### src/rtl/pipe_ctrl_seq.sv
// pipe_ctrl_seq: EX/MEM/WB control-bundle pipeline with RAW-hazard stall, multi-cycle FPU hold and redirect squash; ID->EX latency 1 cycle.
// Backpressure: stall_ifid holds PC and IF/ID on a hazard; define PIPE_CTRL_FWD_EN when a bypass network exists (only load-use and busy stall).
module pipe_ctrl_seq #(
    parameter int CTRL_W   = 32,
    parameter int REG_AW   = 5,
    parameter int MDIV_LAT = 4
) (
    input  logic              clock,
    input  logic              reset,
    input  logic              id_valid,
    input  logic [CTRL_W-1:0] id_ctrl,
    input  logic [REG_AW-1:0] id_rs1,
    input  logic [REG_AW-1:0] id_rs2,
    input  logic              id_use1,
    input  logic              id_use2,
    input  logic              id_fpsrc,
    input  logic [REG_AW-1:0] id_rd,
    input  logic              id_regwe,
    input  logic              id_fpdest,
    input  logic              id_load,
    input  logic              id_mdiv,
    input  logic              ex_redirect,
    output logic              stall_ifid,
    output logic              ex_valid,
    output logic              mem_valid,
    output logic              wb_valid,
    output logic [CTRL_W-1:0] ex_ctrl,
    output logic [CTRL_W-1:0] mem_ctrl,
    output logic [CTRL_W-1:0] wb_ctrl,
    output logic              fpu_busy
);

    localparam int CNT_W = $clog2(MDIV_LAT);

    logic [REG_AW-1:0] ex_rd;
    logic              ex_regwe;
    logic              ex_fpdest;
    logic              ex_load;
    logic [CNT_W-1:0]  count;

    logic busy;
    logic hit_ex;
    logic data_haz;
    logic take_id;

    // A producer matches a source when it will write that exact register; GPR r0 is hard-wired.
    function automatic logic src_hit(
        input logic              s_valid,
        input logic              s_regwe,
        input logic              s_fpdest,
        input logic [REG_AW-1:0] s_rd,
        input logic [REG_AW-1:0] rs,
        input logic              src_used,
        input logic              fpsrc
    );
        return s_valid && s_regwe && src_used && (rs == s_rd) &&
               (fpsrc == s_fpdest) && (s_fpdest || (s_rd != '0));
    endfunction

    assign busy     = (count != '0);
    assign fpu_busy = busy;

    assign hit_ex = id_valid &&
                    (src_hit(ex_valid, ex_regwe, ex_fpdest, ex_rd, id_rs1, id_use1, id_fpsrc) ||
                     src_hit(ex_valid, ex_regwe, ex_fpdest, ex_rd, id_rs2, id_use2, id_fpsrc));

`ifdef PIPE_CTRL_FWD_EN
    assign data_haz = hit_ex && ex_load;
`else
    logic [REG_AW-1:0] mem_rd;
    logic              mem_regwe;
    logic              mem_fpdest;
    logic              hit_mem;

    // Without bypass a consumer waits until its producer reaches WB (WB writes in the first half-cycle).
    assign hit_mem = id_valid &&
                     (src_hit(mem_valid, mem_regwe, mem_fpdest, mem_rd, id_rs1, id_use1, id_fpsrc) ||
                      src_hit(mem_valid, mem_regwe, mem_fpdest, mem_rd, id_rs2, id_use2, id_fpsrc));
    assign data_haz = hit_ex || hit_mem;
`endif

    assign stall_ifid = (busy || data_haz) && !ex_redirect;
    assign take_id    = id_valid && !ex_redirect && !data_haz;

    always_ff @(posedge clock) begin
        if (reset) begin
            ex_valid  <= 1'b0;
            ex_ctrl   <= '0;
            ex_rd     <= '0;
            ex_regwe  <= 1'b0;
            ex_fpdest <= 1'b0;
            ex_load   <= 1'b0;
            mem_valid <= 1'b0;
            mem_ctrl  <= '0;
            wb_valid  <= 1'b0;
            wb_ctrl   <= '0;
            count     <= '0;
`ifndef PIPE_CTRL_FWD_EN
            mem_rd     <= '0;
            mem_regwe  <= 1'b0;
            mem_fpdest <= 1'b0;
`endif
        end else if (busy) begin
            // EX holds the FPU op; MEM receives bubbles until the count drains.
            count     <= count - 1'b1;
            mem_valid <= 1'b0;
            mem_ctrl  <= '0;
            wb_valid  <= mem_valid;
            wb_ctrl   <= mem_ctrl;
`ifndef PIPE_CTRL_FWD_EN
            mem_rd     <= '0;
            mem_regwe  <= 1'b0;
            mem_fpdest <= 1'b0;
`endif
        end else begin
            wb_valid  <= mem_valid;
            wb_ctrl   <= mem_ctrl;
            mem_valid <= ex_valid;
            mem_ctrl  <= ex_ctrl;
`ifndef PIPE_CTRL_FWD_EN
            mem_rd     <= ex_rd;
            mem_regwe  <= ex_regwe;
            mem_fpdest <= ex_fpdest;
`endif
            ex_valid  <= take_id;
            ex_ctrl   <= take_id ? id_ctrl : '0;
            ex_rd     <= take_id ? id_rd : '0;
            ex_regwe  <= take_id && id_regwe;
            ex_fpdest <= take_id && id_fpdest;
            ex_load   <= take_id && id_load;
            if (take_id && id_mdiv) begin
                count <= CNT_W'(MDIV_LAT - 1);
            end
        end
    end

`ifndef SYNTHESIS
    // A held FPU op is never a branch, so a redirect while busy means the front end is confused.
    always_ff @(posedge clock) begin
        if (!reset) begin
            redirect_while_busy: assert (!(ex_redirect && busy));
        end
    end
`endif

endmodule

### config.mk
export PLATFORM = ihp-sg13g2
export DESIGN_NAME = pipe_ctrl_seq
export DESIGN_NICKNAME = d
export VERILOG_FILES = /design/src/rtl/pipe_ctrl_seq.sv
export SDC_FILE = /design/constraint.sdc
export NUM_CORES = 1
export LEC_CHECK = 0
export ABC_AREA = 1
export BUFFER_PORTS_ARGS = -buffer_cell sg13g2_buf_1
export CORE_ASPECT_RATIO = 0.8
export CORE_UTILIZATION = 47
export CTS_BUF_LIST = sg13g2_buf_4 sg13g2_buf_8
export DETAILED_ROUTE_END_ITERATION = 16
export PLACE_DENSITY = 0.79
export SLEW_MARGIN = 0
export SYNTH_ARGS = -nofsm -noshare
export SYNTH_HDL_FRONTEND = slang
export SYNTH_SLANG_ARGS = --single-unit
export TNS_END_PERCENT = 10
### constraint.sdc
create_clock -name clock -period 1.2 [get_ports clock]
set_input_delay 0.36 -clock clock [delete_from_list [all_inputs] [get_ports clock]]
set_output_delay 0.36 -clock clock [all_outputs]
set_load 0.01 [all_outputs]
==> results of run 1 <==
[sequential cells by signal, indices dropped and copies added, names as in the netlist]
signal / count
wb_valid: 1
ex_regwe: 1
mem_rd: 5
mem_regwe: 1
mem_fpdest: 1
ex_fpdest: 1
ex_valid: 1
count: 2
wb_ctrl: 32
ex_rd: 5
mem_ctrl: 32
mem_valid: 1
ex_ctrl: 32
[cells by family after synthesis]
family | count (synthesis) | share of synthesized area
AO/OA/AOI/OAI | 43 | 0.0457
other | 1 | 0.000850
buffers and inverters | 41 | 0.0548
flip-flops | 115 | 0.660
XOR/XNOR | 14 | 0.0238
AND/OR/NAND/NOR | 218 | 0.215
[power by group]
group	internal (uW)	switching, uW
clock network	3010	1380
logic	315	488
registers	5380	61.1
[layout make-up]
class | instances | area (um2)
Fill cell | 821 | 5410
Clock inverter | 13 | 70.8
Sequential cell | 115 | 5650
Tie cell | 115 | 835
Clock buffer | 49 | 1160
Inverter | 15 | 105
Timing Repair Buffer | 232 | 1890
Multi-Input combinational cell | 275 | 2500
[worst paths after layout]
check	startpoint	to	depth (start not counted)
worst max-delay path	ex_rd[4]$_SDFFE_PP0N_	stall_ifid	11
worst min-delay path	id_ctrl[16]	ex_ctrl[16]$_SDFFE_PP0N_	3
worst max register to register	ex_rd[4]$_SDFFE_PP0N_	count[1]$_SDFFE_PP0P_	17
worst min register to register	mem_ctrl[15]$_SDFF_PP0_	wb_ctrl[15]$_SDFF_PP0_	1
[timing repair]
item / in CTS / in global routing
resized for setup: 21 / 20
endpoints found under the setup margin: 39 / 44
pin swaps: 7 / 10
setup buffers: 9 / 4
[metal layers]
metal | vias to the layer above | wire [um]
Metal5 | - | 0
Metal3 | 72 | 7900
Metal2 | 1715 | 10300
Metal4 | 0 | 372
Metal1 | 2123 | -
[metrics by stage]
step	util	cells	hold WS, ps	worst slack [ps]	total power, uW
after floorplan	-	546	253	0.725	5910
after global placement	0.609	740	259	-276	6210
after detailed placement	0.609	740	261	-315	6240
after CTS	0.687	811	228	-335	10700
after global routing	0.693	814	223	-471	11000
final	0.693	814	242	-361	10600
[cell usage after synthesis]
cell / n / area share
sg13g2_buf_2: 5 / 0.0053
sg13g2_a21oi_1: 41 / 0.044
sg13g2_xnor2_1: 4 / 0.0068
sg13g2_o21ai_1: 2 / 0.0021
sg13g2_nand4_1: 2 / 0.0025
sg13g2_inv_1: 8 / 0.0051
sg13g2_nand2_2: 6 / 0.0076
sg13g2_inv_2: 5 / 0.0042
sg13g2_nor2b_1: 70 / 0.074
sg13g2_nand3_1: 46 / 0.049
sg13g2_nor2_2: 3 / 0.0038
sg13g2_dfrbpq_1: 115 / 0.66
sg13g2_nor2b_2: 1 / 0.0015
sg13g2_buf_16: 4 / 0.021
sg13g2_nand2_1: 70 / 0.059
sg13g2_buf_1: 16 / 0.014
sg13g2_tiehi: 1 / 0.00085
sg13g2_buf_8: 1 / 0.0028
sg13g2_inv_4: 2 / 0.0025
sg13g2_xor2_1: 10 / 0.017
sg13g2_nor2_1: 20 / 0.017
[worst max-delay path: stages, from the launching register on]
cell and delay (ps):
sg13g2_dfrbpq_2 220, sg13g2_inv_4 40, sg13g2_nand2_1 50, sg13g2_nand2_2 60
sg13g2_nor2_2 60, sg13g2_nand3_1 110, sg13g2_nand2_2 60, sg13g2_nand2_2 60
sg13g2_nand2_2 40, sg13g2_nand2_2 50, sg13g2_o21ai_1 50, sg13g2_buf_2 110
==> out/results.ini, run 1 <==
[timing]
setup_violations = 43
worst_pin_slew_ps = 198
final.min_clock_period_ps = 1560
rsz0062_at_grt = true
timing_hold_violations_final = 0
timing.final.max_slew_violations = 0
slew_headroom = 0.921
clock_skew_ps = 6.58
max_fanout_violation_count = 1
maximum_operating_frequency_mhz = 641
finalWorstSetupSlack_ps = -361
layout_worst_path_cycle_share = 1.30
setup_tns_ps = -10980

[floorplanning]
effective_utilization_at_floorplan = 0.485
core_region_area_um2 = 17600
rows = 31
tap-cell-count = 0
die_y_um = 156
pin_count = 159
chipWidth_um = 186
floorplan_die_area_um2 = 28900

[logic_synthesis]
syn-cell-area_um2 = 8540
synth_register_bits = 115
netlist_instances = 432
ys_seq_area_frac = 0.660
ys_types = 21
synthesis.area_per_instance_um2 = 19.8
yosysWarningCount = 1

[pwr]
power_per_cell_area_nw_per_um2 = 872
power.leakage_uw = 0.418
peakVddDrop_v = 0.00892

[final_layout]
layout_commonest_cell = sg13g2_buf_1
drive_gt1_frac = 0.144
diodes = 0
mostFrequentLayoutCells = sg13g2_buf_1, sg13g2_tiehi, sg13g2_dfrbpq_1
finalNetCount = 861
final_area_um2 = 12200
area_growth_pct = 42.8

[global_routing]
grt.metal4_usage = 0
globalRoute.busiestLayer = Metal2
gr-usage-metal3 = 0.134
groute.layer.metal2.usage = 0.224
grt_antenna_before_repair = 0
gr-total-overflow = 0
grt.total_usage = 0.0873
grt_first_pass_wirelength_um = 28400
grt_start_max_net_pins = 17
first_global_vias = 4113

[cts]
hold_fix_buffer_count_after_cts = 0
numCtsBuffers = 49
clock_tree.buffer_depth = 3
htree_levels = 5
clock_tree.root_cell = sg13g2_buf_8
tritoncts = built
tritoncts_num_sinks = 115
clk_pin_slew_worst_paths_ps = 20
worst_skew_pair.late_latency_ps = 300

[run_status]
outcome = finished, violations left
violated_checks = max-fanout violations, negative setup slack

[run]
maxCapViolations = 0

[place]
routabilityCongestion = 0.546
dp_hpwl_um = 14100
number_of_buffer_cells_added_on_primary_ports = 157
dpl-instance-area_um2 = 10700

[worst_setup_path]
worstSetupEndpointType = output pin
r2r_setup_slack_ps = -300
critPathMaxFanout = 4
timing.critical_path.arrival_ps = 1200
crit_required_ps = 840
critPathKind = reg2out
timing.critical_path.from_type = flip-flop

[drt]
drt.antenna.violating_nets = 0
routed_wirelength_normalized_by_instance_count_um = 22.8
detailedRoute.firstIterationViolations = 207
post-route-drc-count = 0
routed_via_density = 4.80
detail_route.first_pass.iterations = 4
route.vias.total = 3910
route.final.wire_length_um = 18500

[min_path]
hold_class = in2reg

No activity file was read; power rests on OpenSTA's default activity.
==> inputs of run 2 (changes only) <==
--- a/config.mk
+++ b/config.mk
@@ -12,6 +12,7 @@
 export CTS_BUF_LIST = sg13g2_buf_4 sg13g2_buf_8
 export DETAILED_ROUTE_END_ITERATION = 16
 export PLACE_DENSITY = 0.79
+export REMOVE_ABC_BUFFERS = 1
 export SLEW_MARGIN = 0
 export SYNTH_ARGS = -nofsm -noshare
 export SYNTH_HDL_FRONTEND = slang
==> run 2 against run 1 <==
The flow still finishes with violations (max-fanout violations, negative setup slack); sequential share of layout area is 0.13 points higher; combinational power is 1% lower; setup slack better by 64 ps; cell count is 0.74% lower; global-route usage is 0.051 points higher; register-to-register slack better by 130 ps; cell area is 0.25% lower; die area stayed put; critical endpoint unchanged; highest routed layer unchanged.
==> out/results.ini, run 2 (synthesis gave the netlist of run 1 again) <==
[cts]
clock_tree.root_cell = sg13g2_buf_8  ; unchanged
clock_tree.buffer_depth = 3  ; unchanged
htree_levels = 5  ; unchanged
tritoncts_num_sinks = 115  ; unchanged
worst_skew_pair.late_latency_ps = 290  ; was 300 ps
numCtsBuffers = 49  ; unchanged
tritoncts = built  ; unchanged
clk_pin_slew_worst_paths_ps = 20  ; about the same

[place]
routabilityCongestion = 0.550  ; was 0.546
dpl-instance-area_um2 = 10700  ; about the same
number_of_buffer_cells_added_on_primary_ports = 157  ; unchanged
dp_hpwl_um = 14600  ; was 14100 um

[pwr]
power_report.internal_total_uw = 8700  ; was 8710 uW
seqPwrFrac = 0.512  ; about the same
peakVddDrop_v = 0.0125  ; was 0.00892 V
total_power_uw = 10600  ; about the same
power_per_cell_area_nw_per_um2 = 872  ; about the same
share_comb_of_total_power = 0.075  ; about the same
clkPwrFrac = 0.413  ; about the same
power.net_switching_uw = 1920  ; was 1930 uW
power.leakage_uw = 0.420  ; was 0.418 uW
netSwitchingFraction = 0.181  ; was 0.182

[run_status]
outcome = finished, violations left  ; unchanged
violated_checks = max-fanout violations, negative setup slack  ; unchanged

[final_layout]
multi_input_area_um2 = 2500  ; about the same
finalNetCount = 855  ; was 861
sequential_cell_area_um2 = 5650  ; about the same
area_growth_pct = 42.5  ; was 42.8%
final_area_um2 = 12200  ; about the same
drive_gt1_frac = 0.150  ; was 0.144
diodes = 0  ; unchanged
fillerInstances = 833  ; was 821
reg.largest.list = ex_ctrl: 32 flops, mem_ctrl: 32 flops, wb_ctrl: 32 flops  ; unchanged
layout_commonest_cell = sg13g2_buf_1  ; unchanged
mostFrequentLayoutCells = sg13g2_buf_1, sg13g2_tiehi, sg13g2_dfrbpq_1  ; unchanged

[drt]
detail_route.first_pass.iterations = 4  ; unchanged
post-route-drc-count = 0  ; unchanged
routed_via_density = 4.61  ; was 4.80
route.vias.total = 3727  ; was 3910
routed_wirelength_normalized_by_instance_count_um = 22.9  ; was 22.8 um
dr_wl_metal3_um = 7560  ; was 7900 um
drt.antenna.violating_nets = 0  ; unchanged
route.final.wire_length_um = 18500  ; about the same
detailedRoute.firstIterationViolations = 183  ; was 207
dr_wl_metal4_um = 483  ; was 372 um
detail_route.wirelength.metal2_um = 10500  ; was 10300 um

[floorplanning]
tap-cell-count = 0  ; unchanged
pin_count = 159  ; unchanged
rows = 31  ; unchanged
die_y_um = 156  ; unchanged
floorplan_die_area_um2 = 28900  ; unchanged
chipWidth_um = 186  ; unchanged
core_region_area_um2 = 17600  ; unchanged
effective_utilization_at_floorplan = 0.485  ; unchanged

[global_routing]
grt.total_usage = 0.0878  ; was 0.0873
grt_first_pass_wirelength_um = 28500  ; was 28400 um
grt_antenna_before_repair = 0  ; unchanged
grt_start_max_net_pins = 17  ; unchanged
gr-total-overflow = 0  ; unchanged
first_global_vias = 4006  ; was 4113

[timing]
clock_skew_ps = 7.42  ; was 6.58 ps
final.min_clock_period_ps = 1500  ; was 1560 ps
layout_worst_path_cycle_share = 1.25  ; was 1.30
maximum_operating_frequency_mhz = 668  ; was 641 MHz
timing.final.max_slew_violations = 0  ; unchanged
max_fanout_violation_count = 1  ; unchanged
finalWorstSetupSlack_ps = -297  ; was -361 ps
slew_headroom = 0.930  ; was 0.921
worst_pin_slew_ps = 176  ; was 198 ps
timing_hold_violations_final = 0  ; unchanged
rsz0062_at_grt = true  ; unchanged
setup_violations = 41  ; was 43

[worst_setup_path]
cp-startpoint = ex_rd[1]$_SDFFE_PP0N_  ; was ex_rd[4]$_SDFFE_PP0N_
cp_slowest_stage_delay_ps = 200  ; was 220 ps
timing.critical_path.from_type = flip-flop  ; unchanged
r2r_setup_slack_ps = -170  ; was -300 ps
critPathKind = reg2out  ; unchanged
cpMaxStageDelayCell = sg13g2_dfrbpq_2  ; unchanged
timing.critical_path.cells = xor2_1 > nor2_1 > nand3_1 > nand2_2 > nand2_2 > nand2_2 > nand2_2 > o21ai_1 > buf_2  ; was inv_4 > nand2_1 > nand2_2 > nor2_2 > nand3_1 > nand2_2 > nand2_2 > nand2_2 > nand2_2 > o21ai_1 > buf_2
reg2reg_to = ex_ctrl[3]$_SDFFE_PP0N_  ; was count[1]$_SDFFE_PP0P_
r2r_cells = 13  ; was 17
critical_path.reg2reg.startpoint = ex_rd[4]$_SDFFE_PP0N_  ; unchanged
worstSetupEndpointType = output pin  ; unchanged
critPathMaxFanout = 4  ; unchanged
crit_required_ps = 840  ; about the same
timing.critical_path.arrival_ps = 1140  ; was 1200 ps
critical_path.endpoint = stall_ifid  ; unchanged
crit_path_frequent_cell = sg13g2_nand2_2  ; unchanged

[run]
maxCapViolations = 0  ; unchanged

[min_path]
hold_class = in2reg  ; unchanged

run 2: changes by cell type in the layout (fill, tap and decap cells not counted), moves of 2 or more:
| cell | previous run | this run |
|---|---|---|
| sg13g2_buf_8 | 59 | 56 |
| sg13g2_a21oi_1 | 39 | 37 |
| sg13g2_buf_1 | 207 | 200 |
| sg13g2_inv_2 | 4 | 6 |
| sg13g2_buf_4 | 2 | 4 |
| sg13g2_a21oi_2 | 2 | 4 |
run 2: worst max-delay path, delay by kind of cell (launching register included):
kind	cells	cell delay, ps
AND/OR/NAND/NOR	6	390
flip-flops	1	200
XOR/XNOR	1	110
buffers and inverters	1	100
AO/OA/AOI/OAI	1	40
run 2: layout make-up:
cell class,count,area share
Sequential cell,115,0.465
Timing Repair Buffer,226,0.152
Inverter,15,0.00850
Multi-Input combinational cell,275,0.206
Clock inverter,13,0.00582
Clock buffer,49,0.0950
Tie cell,115,0.0686
run 2: stage by stage:
stage	setup slack, ps	std cells	util	hold WS (ps)	TNS [ps]
final	-297	808	0.691	240	-4850
after global routing	-424	808	0.691	227	-9980
after CTS	-309	813	0.688	230	-5540
after detailed placement	-326	740	0.609	260	-12000
after global placement	-248	739	0.608	256	-8610
after floorplan	-1080	520	-	253	-81600
run 2: timing repair:
item                       in CTS  in global routing
hold buffers                    0                  0
setup buffers                  11                  3
pin swaps                       9                 10
gates resized for setup        22                 20
setup endpoints to repair      41                 44
run 2: how the worst min path moves through the flow:
stage,start,end,depth (start not counted)
6_report,id_ctrl[29],ex_ctrl[29]$_SDFFE_PP0N_,3
5_1_grt,id_ctrl[18],ex_ctrl[18]$_SDFFE_PP0N_,3
4_1_cts,id_ctrl[26],ex_ctrl[26]$_SDFFE_PP0N_,3
3_5_place_dp,mem_ctrl[28]$_SDFF_PP0_,wb_ctrl[28]$_SDFF_PP0_,1
3_3_place_gp,mem_ctrl[31]$_SDFF_PP0_,wb_ctrl[31]$_SDFF_PP0_,1
2_1_floorplan,count[0]$_SDFFE_PP0P_,count[0]$_SDFFE_PP0P_,1
run 2: power groups by stage:
stage          Combinational, uW  Clock (uW)  Sequential [uW]
6_report                     795        4380             5440
5_1_grt                      901        4660             5450
4_1_cts                      782        4430             5440
3_5_place_dp                 757           0             5480
3_3_place_gp                 736           0             5470
2_1_floorplan                327           0             5490
run 2: per-layer routing:
| metal | share of wire | track usage | vias up |
|---|---|---|---|
| Metal1 | - | - | 2112 |
| Metal2 | 0.57 | 0.231 | 1536 |
| Metal3 | 0.41 | 0.129 | 79 |
| Metal4 | 0.026 | 0.00218 | 0 |
| Metal5 | 0 | 0 | - |
==> inputs of run 3 (changes only) <==
==> constraint.sdc (replaced) <==
create_clock -name clock -period 1.3 [get_ports clock]
set_input_delay 0.39 -clock clock [delete_from_list [all_inputs] [get_ports clock]]
set_output_delay 0.39 -clock clock [all_outputs]
set_load 0.01 [all_outputs]
==> run 3 against run 2 <==
The run still ends with max-fanout violations, negative setup slack unresolved; clock power fell by 8.4%; critical path depth is 1 higher; register-to-register slack better by 110 ps; worst hold slack better by 23 ps; sequential cell count stayed put; clock skew about the same; non-clock buffer count is 13 lower; first-iteration DRC count up 25%; cell area is 1.6% lower; wire length decreased by 0.94%; critical endpoint unchanged; sequential power decreased by 7.7%; core utilization shrank 1.1 points.
==> out/results.ini, run 3 (synthesis gave the netlist of run 1 again) <==
[run_status]
outcome = finished, violations left  ; unchanged
violated_checks = max-fanout violations, negative setup slack  ; unchanged

[timing]
finalWorstSetupSlack_ps = -236  ; was -297 ps
layout_worst_path_cycle_share = 1.18
worst_hold_margin_ps = 263  ; was 240 ps
max_fanout_violation_count = 1  ; unchanged
worst_pin_slew_ps = 182  ; was 176 ps
timing.final.max_slew_violations = 0  ; unchanged
rsz0062_at_grt = true  ; unchanged
timing_hold_violations_final = 0  ; unchanged
maximum_operating_frequency_mhz = 651
setup_violations = 7  ; was 41
slew_headroom = 0.927  ; was 0.930
clock_skew_ps = 7.29  ; was 7.42 ps
setup_tns_ps = -337  ; was -4850 ps
final.min_clock_period_ps = 1540

[floorplanning]
core_region_area_um2 = 17600  ; unchanged
chipWidth_um = 186  ; unchanged
tap-cell-count = 0  ; unchanged
floorplan_die_area_um2 = 28900  ; unchanged
pin_count = 159  ; unchanged
effective_utilization_at_floorplan = 0.485  ; unchanged
rows = 31  ; unchanged
die_y_um = 156  ; unchanged

[drt]
post-route-drc-count = 0  ; unchanged
routed_via_density = 4.71  ; was 4.61
detail_route.first_pass.iterations = 5  ; was 4
route.vias.total = 3748  ; was 3727
route.final.wire_length_um = 18400  ; was 18500 um
drt.antenna.violating_nets = 0  ; unchanged
routed_wirelength_normalized_by_instance_count_um = 23.1  ; was 22.9 um
detailedRoute.firstIterationViolations = 228  ; was 183

[min_path]
hold_class = reg2reg  ; was in2reg

[cts]
clk_pin_slew_worst_paths_ps = 20  ; about the same
numCtsBuffers = 49  ; unchanged
htree_levels = 5  ; unchanged
clock_tree.buffer_depth = 3  ; unchanged
tritoncts_num_sinks = 115  ; unchanged
tritoncts = built  ; unchanged
worst_skew_pair.late_latency_ps = 300  ; was 290 ps
clock_tree.root_cell = sg13g2_buf_8  ; unchanged
hold_fix_buffer_count_after_cts = 0  ; unchanged

[final_layout]
layout_commonest_cell = sg13g2_buf_1  ; unchanged
drive_gt1_frac = 0.125  ; was 0.150
area_growth_pct = 40.2  ; was 42.5%
finalNetCount = 842  ; was 855
final_area_um2 = 12000  ; was 12200 um2
mostFrequentLayoutCells = sg13g2_buf_1, sg13g2_tiehi, sg13g2_dfrbpq_1  ; unchanged
diodes = 0  ; unchanged
reg.largest.list = ex_ctrl: 32 flops, mem_ctrl: 32 flops, wb_ctrl: 32 flops  ; unchanged

[worst_setup_path]
critPathKind = reg2out  ; unchanged
timing.critical_path.cells = xnor2_1 > nand2_1 > nor2_2 > nand2_2 > nand2_2 > nand2_2 > nand2_2 > nand2_1 > o21ai_1 > buf_2  ; was xor2_1 > nor2_1 > nand3_1 > nand2_2 > nand2_2 > nand2_2 > nand2_2 > o21ai_1 > buf_2
crit_required_ps = 910  ; was 840 ps
timing.critical_path.arrival_ps = 1150  ; was 1140 ps
timing.critical_path.from_type = flip-flop  ; unchanged
crit_path_frequent_cell = sg13g2_nand2_2  ; unchanged
cp_slowest_stage_delay_ps = 220  ; was 200 ps
cpMaxStageDelayCell = sg13g2_dfrbpq_2  ; unchanged
critPathMaxFanout = 4  ; unchanged
worstSetupEndpointType = output pin  ; unchanged

[place]
dpl-instance-area_um2 = 10600  ; was 10700 um2
number_of_buffer_cells_added_on_primary_ports = 157  ; unchanged
dpl_worst_slack_ps = -240  ; was -326 ps
routabilityCongestion = 0.552  ; was 0.550
dp_hpwl_um = 14300  ; was 14600 um

[pwr]
total_power_uw = 9740  ; was 10600 uW
power_per_cell_area_nw_per_um2 = 813  ; was 872 nW/um2
power.leakage_uw = 0.427  ; was 0.420 uW
peakVddDrop_v = 0.0120  ; was 0.0125 V

[global_routing]
grt_antenna_before_repair = 0  ; unchanged
groute.layer.metal2.usage = 0.223  ; was 0.231
grt.metal4_usage = 0.00109  ; was 0.00218
grt_first_pass_wirelength_um = 27800  ; was 28500 um
grt_start_max_net_pins = 17  ; unchanged
grt.total_usage = 0.0859  ; was 0.0878
first_global_vias = 4001  ; was 4006
globalRoute.busiestLayer = Metal2  ; unchanged
gr-usage-metal3 = 0.130  ; was 0.129
gr-total-overflow = 0  ; unchanged

[run]
maxCapViolations = 0  ; unchanged

## run 3: changes by cell type in the layout (fill, tap and decap cells not counted), moves of 2 or more
cell,delta
sg13g2_buf_8,-2
sg13g2_nor2_2,-2
sg13g2_nand2_2,-6
sg13g2_dfrbpq_2,-3
sg13g2_buf_4,-2
sg13g2_dfrbpq_1,+3
sg13g2_nand2_1,+6
sg13g2_buf_1,-4
sg13g2_nor2_1,+2
sg13g2_buf_2,-5
## run 3: through the flow
stage               std cells   util
floorplan                 520      -
finish                    795  0.680
global route              795  0.680
CTS                       793  0.676
detailed placement        730  0.604
global placement          730  0.604
## run 3: path summary, 6_finish.rpt
path                           from                        to  slack (ps)  cells past startpoint
max           ex_rd[2]$_SDFFE_PP0N_                stall_ifid        -240                     10
min          mem_ctrl[0]$_SDFF_PP0_     wb_ctrl[0]$_SDFF_PP0_         260                      1
max reg2reg    mem_rd[1]$_SDFF_PP0_  ex_ctrl[31]$_SDFFE_PP0N_         -60                     12
min reg2reg  mem_ctrl[0]$_SDFF_PP0_     wb_ctrl[0]$_SDFF_PP0_         260                      1
## run 3: layout make-up
cell class                 count  area (um2)
clock buffer                  49        1160
clock inverter                13        70.8
fill                         846        5630
inverter                      15         102
multi-input combinational    275        2470
sequential                   115        5650
tie                          115         835
timing repair buffer         213        1700
## run 3: what timing repair did
action	4_1_cts	5_1_grt
setup buffers	1	2
pin swaps	1	2
setup endpoints to repair	27	41
gates resized for setup	14	8
## run 3: layer usage
| metal | vias up | routed length (um) |
|---|---|---|
| Metal1 | 2092 | - |
| Metal2 | 1583 | 10200 |
| Metal3 | 73 | 7720 |
| Metal4 | 0 | 384 |
| Metal5 | - | 0 |
## run 3: critical path: cells and delay by family, from the launching register on
| kind | cells | cell delay [ps] |
|---|---|---|
| and+or+nand+nor | 7 | 380 |
| DFF | 1 | 220 |
| buffers and inverters | 1 | 100 |
| xor gates and xnor gates | 1 | 110 |
| AOI/OAI and AO/OA | 1 | 40 |
## run 3: report_power, final
group / internal (uW) / total [uW] / switching, uW
Clock: 2780 / 4010 / 1240
Sequential: 4970 / 5020 / 53.2
Combinational: 255 / 698 / 443
Total: 8000 / 9740 / 1730
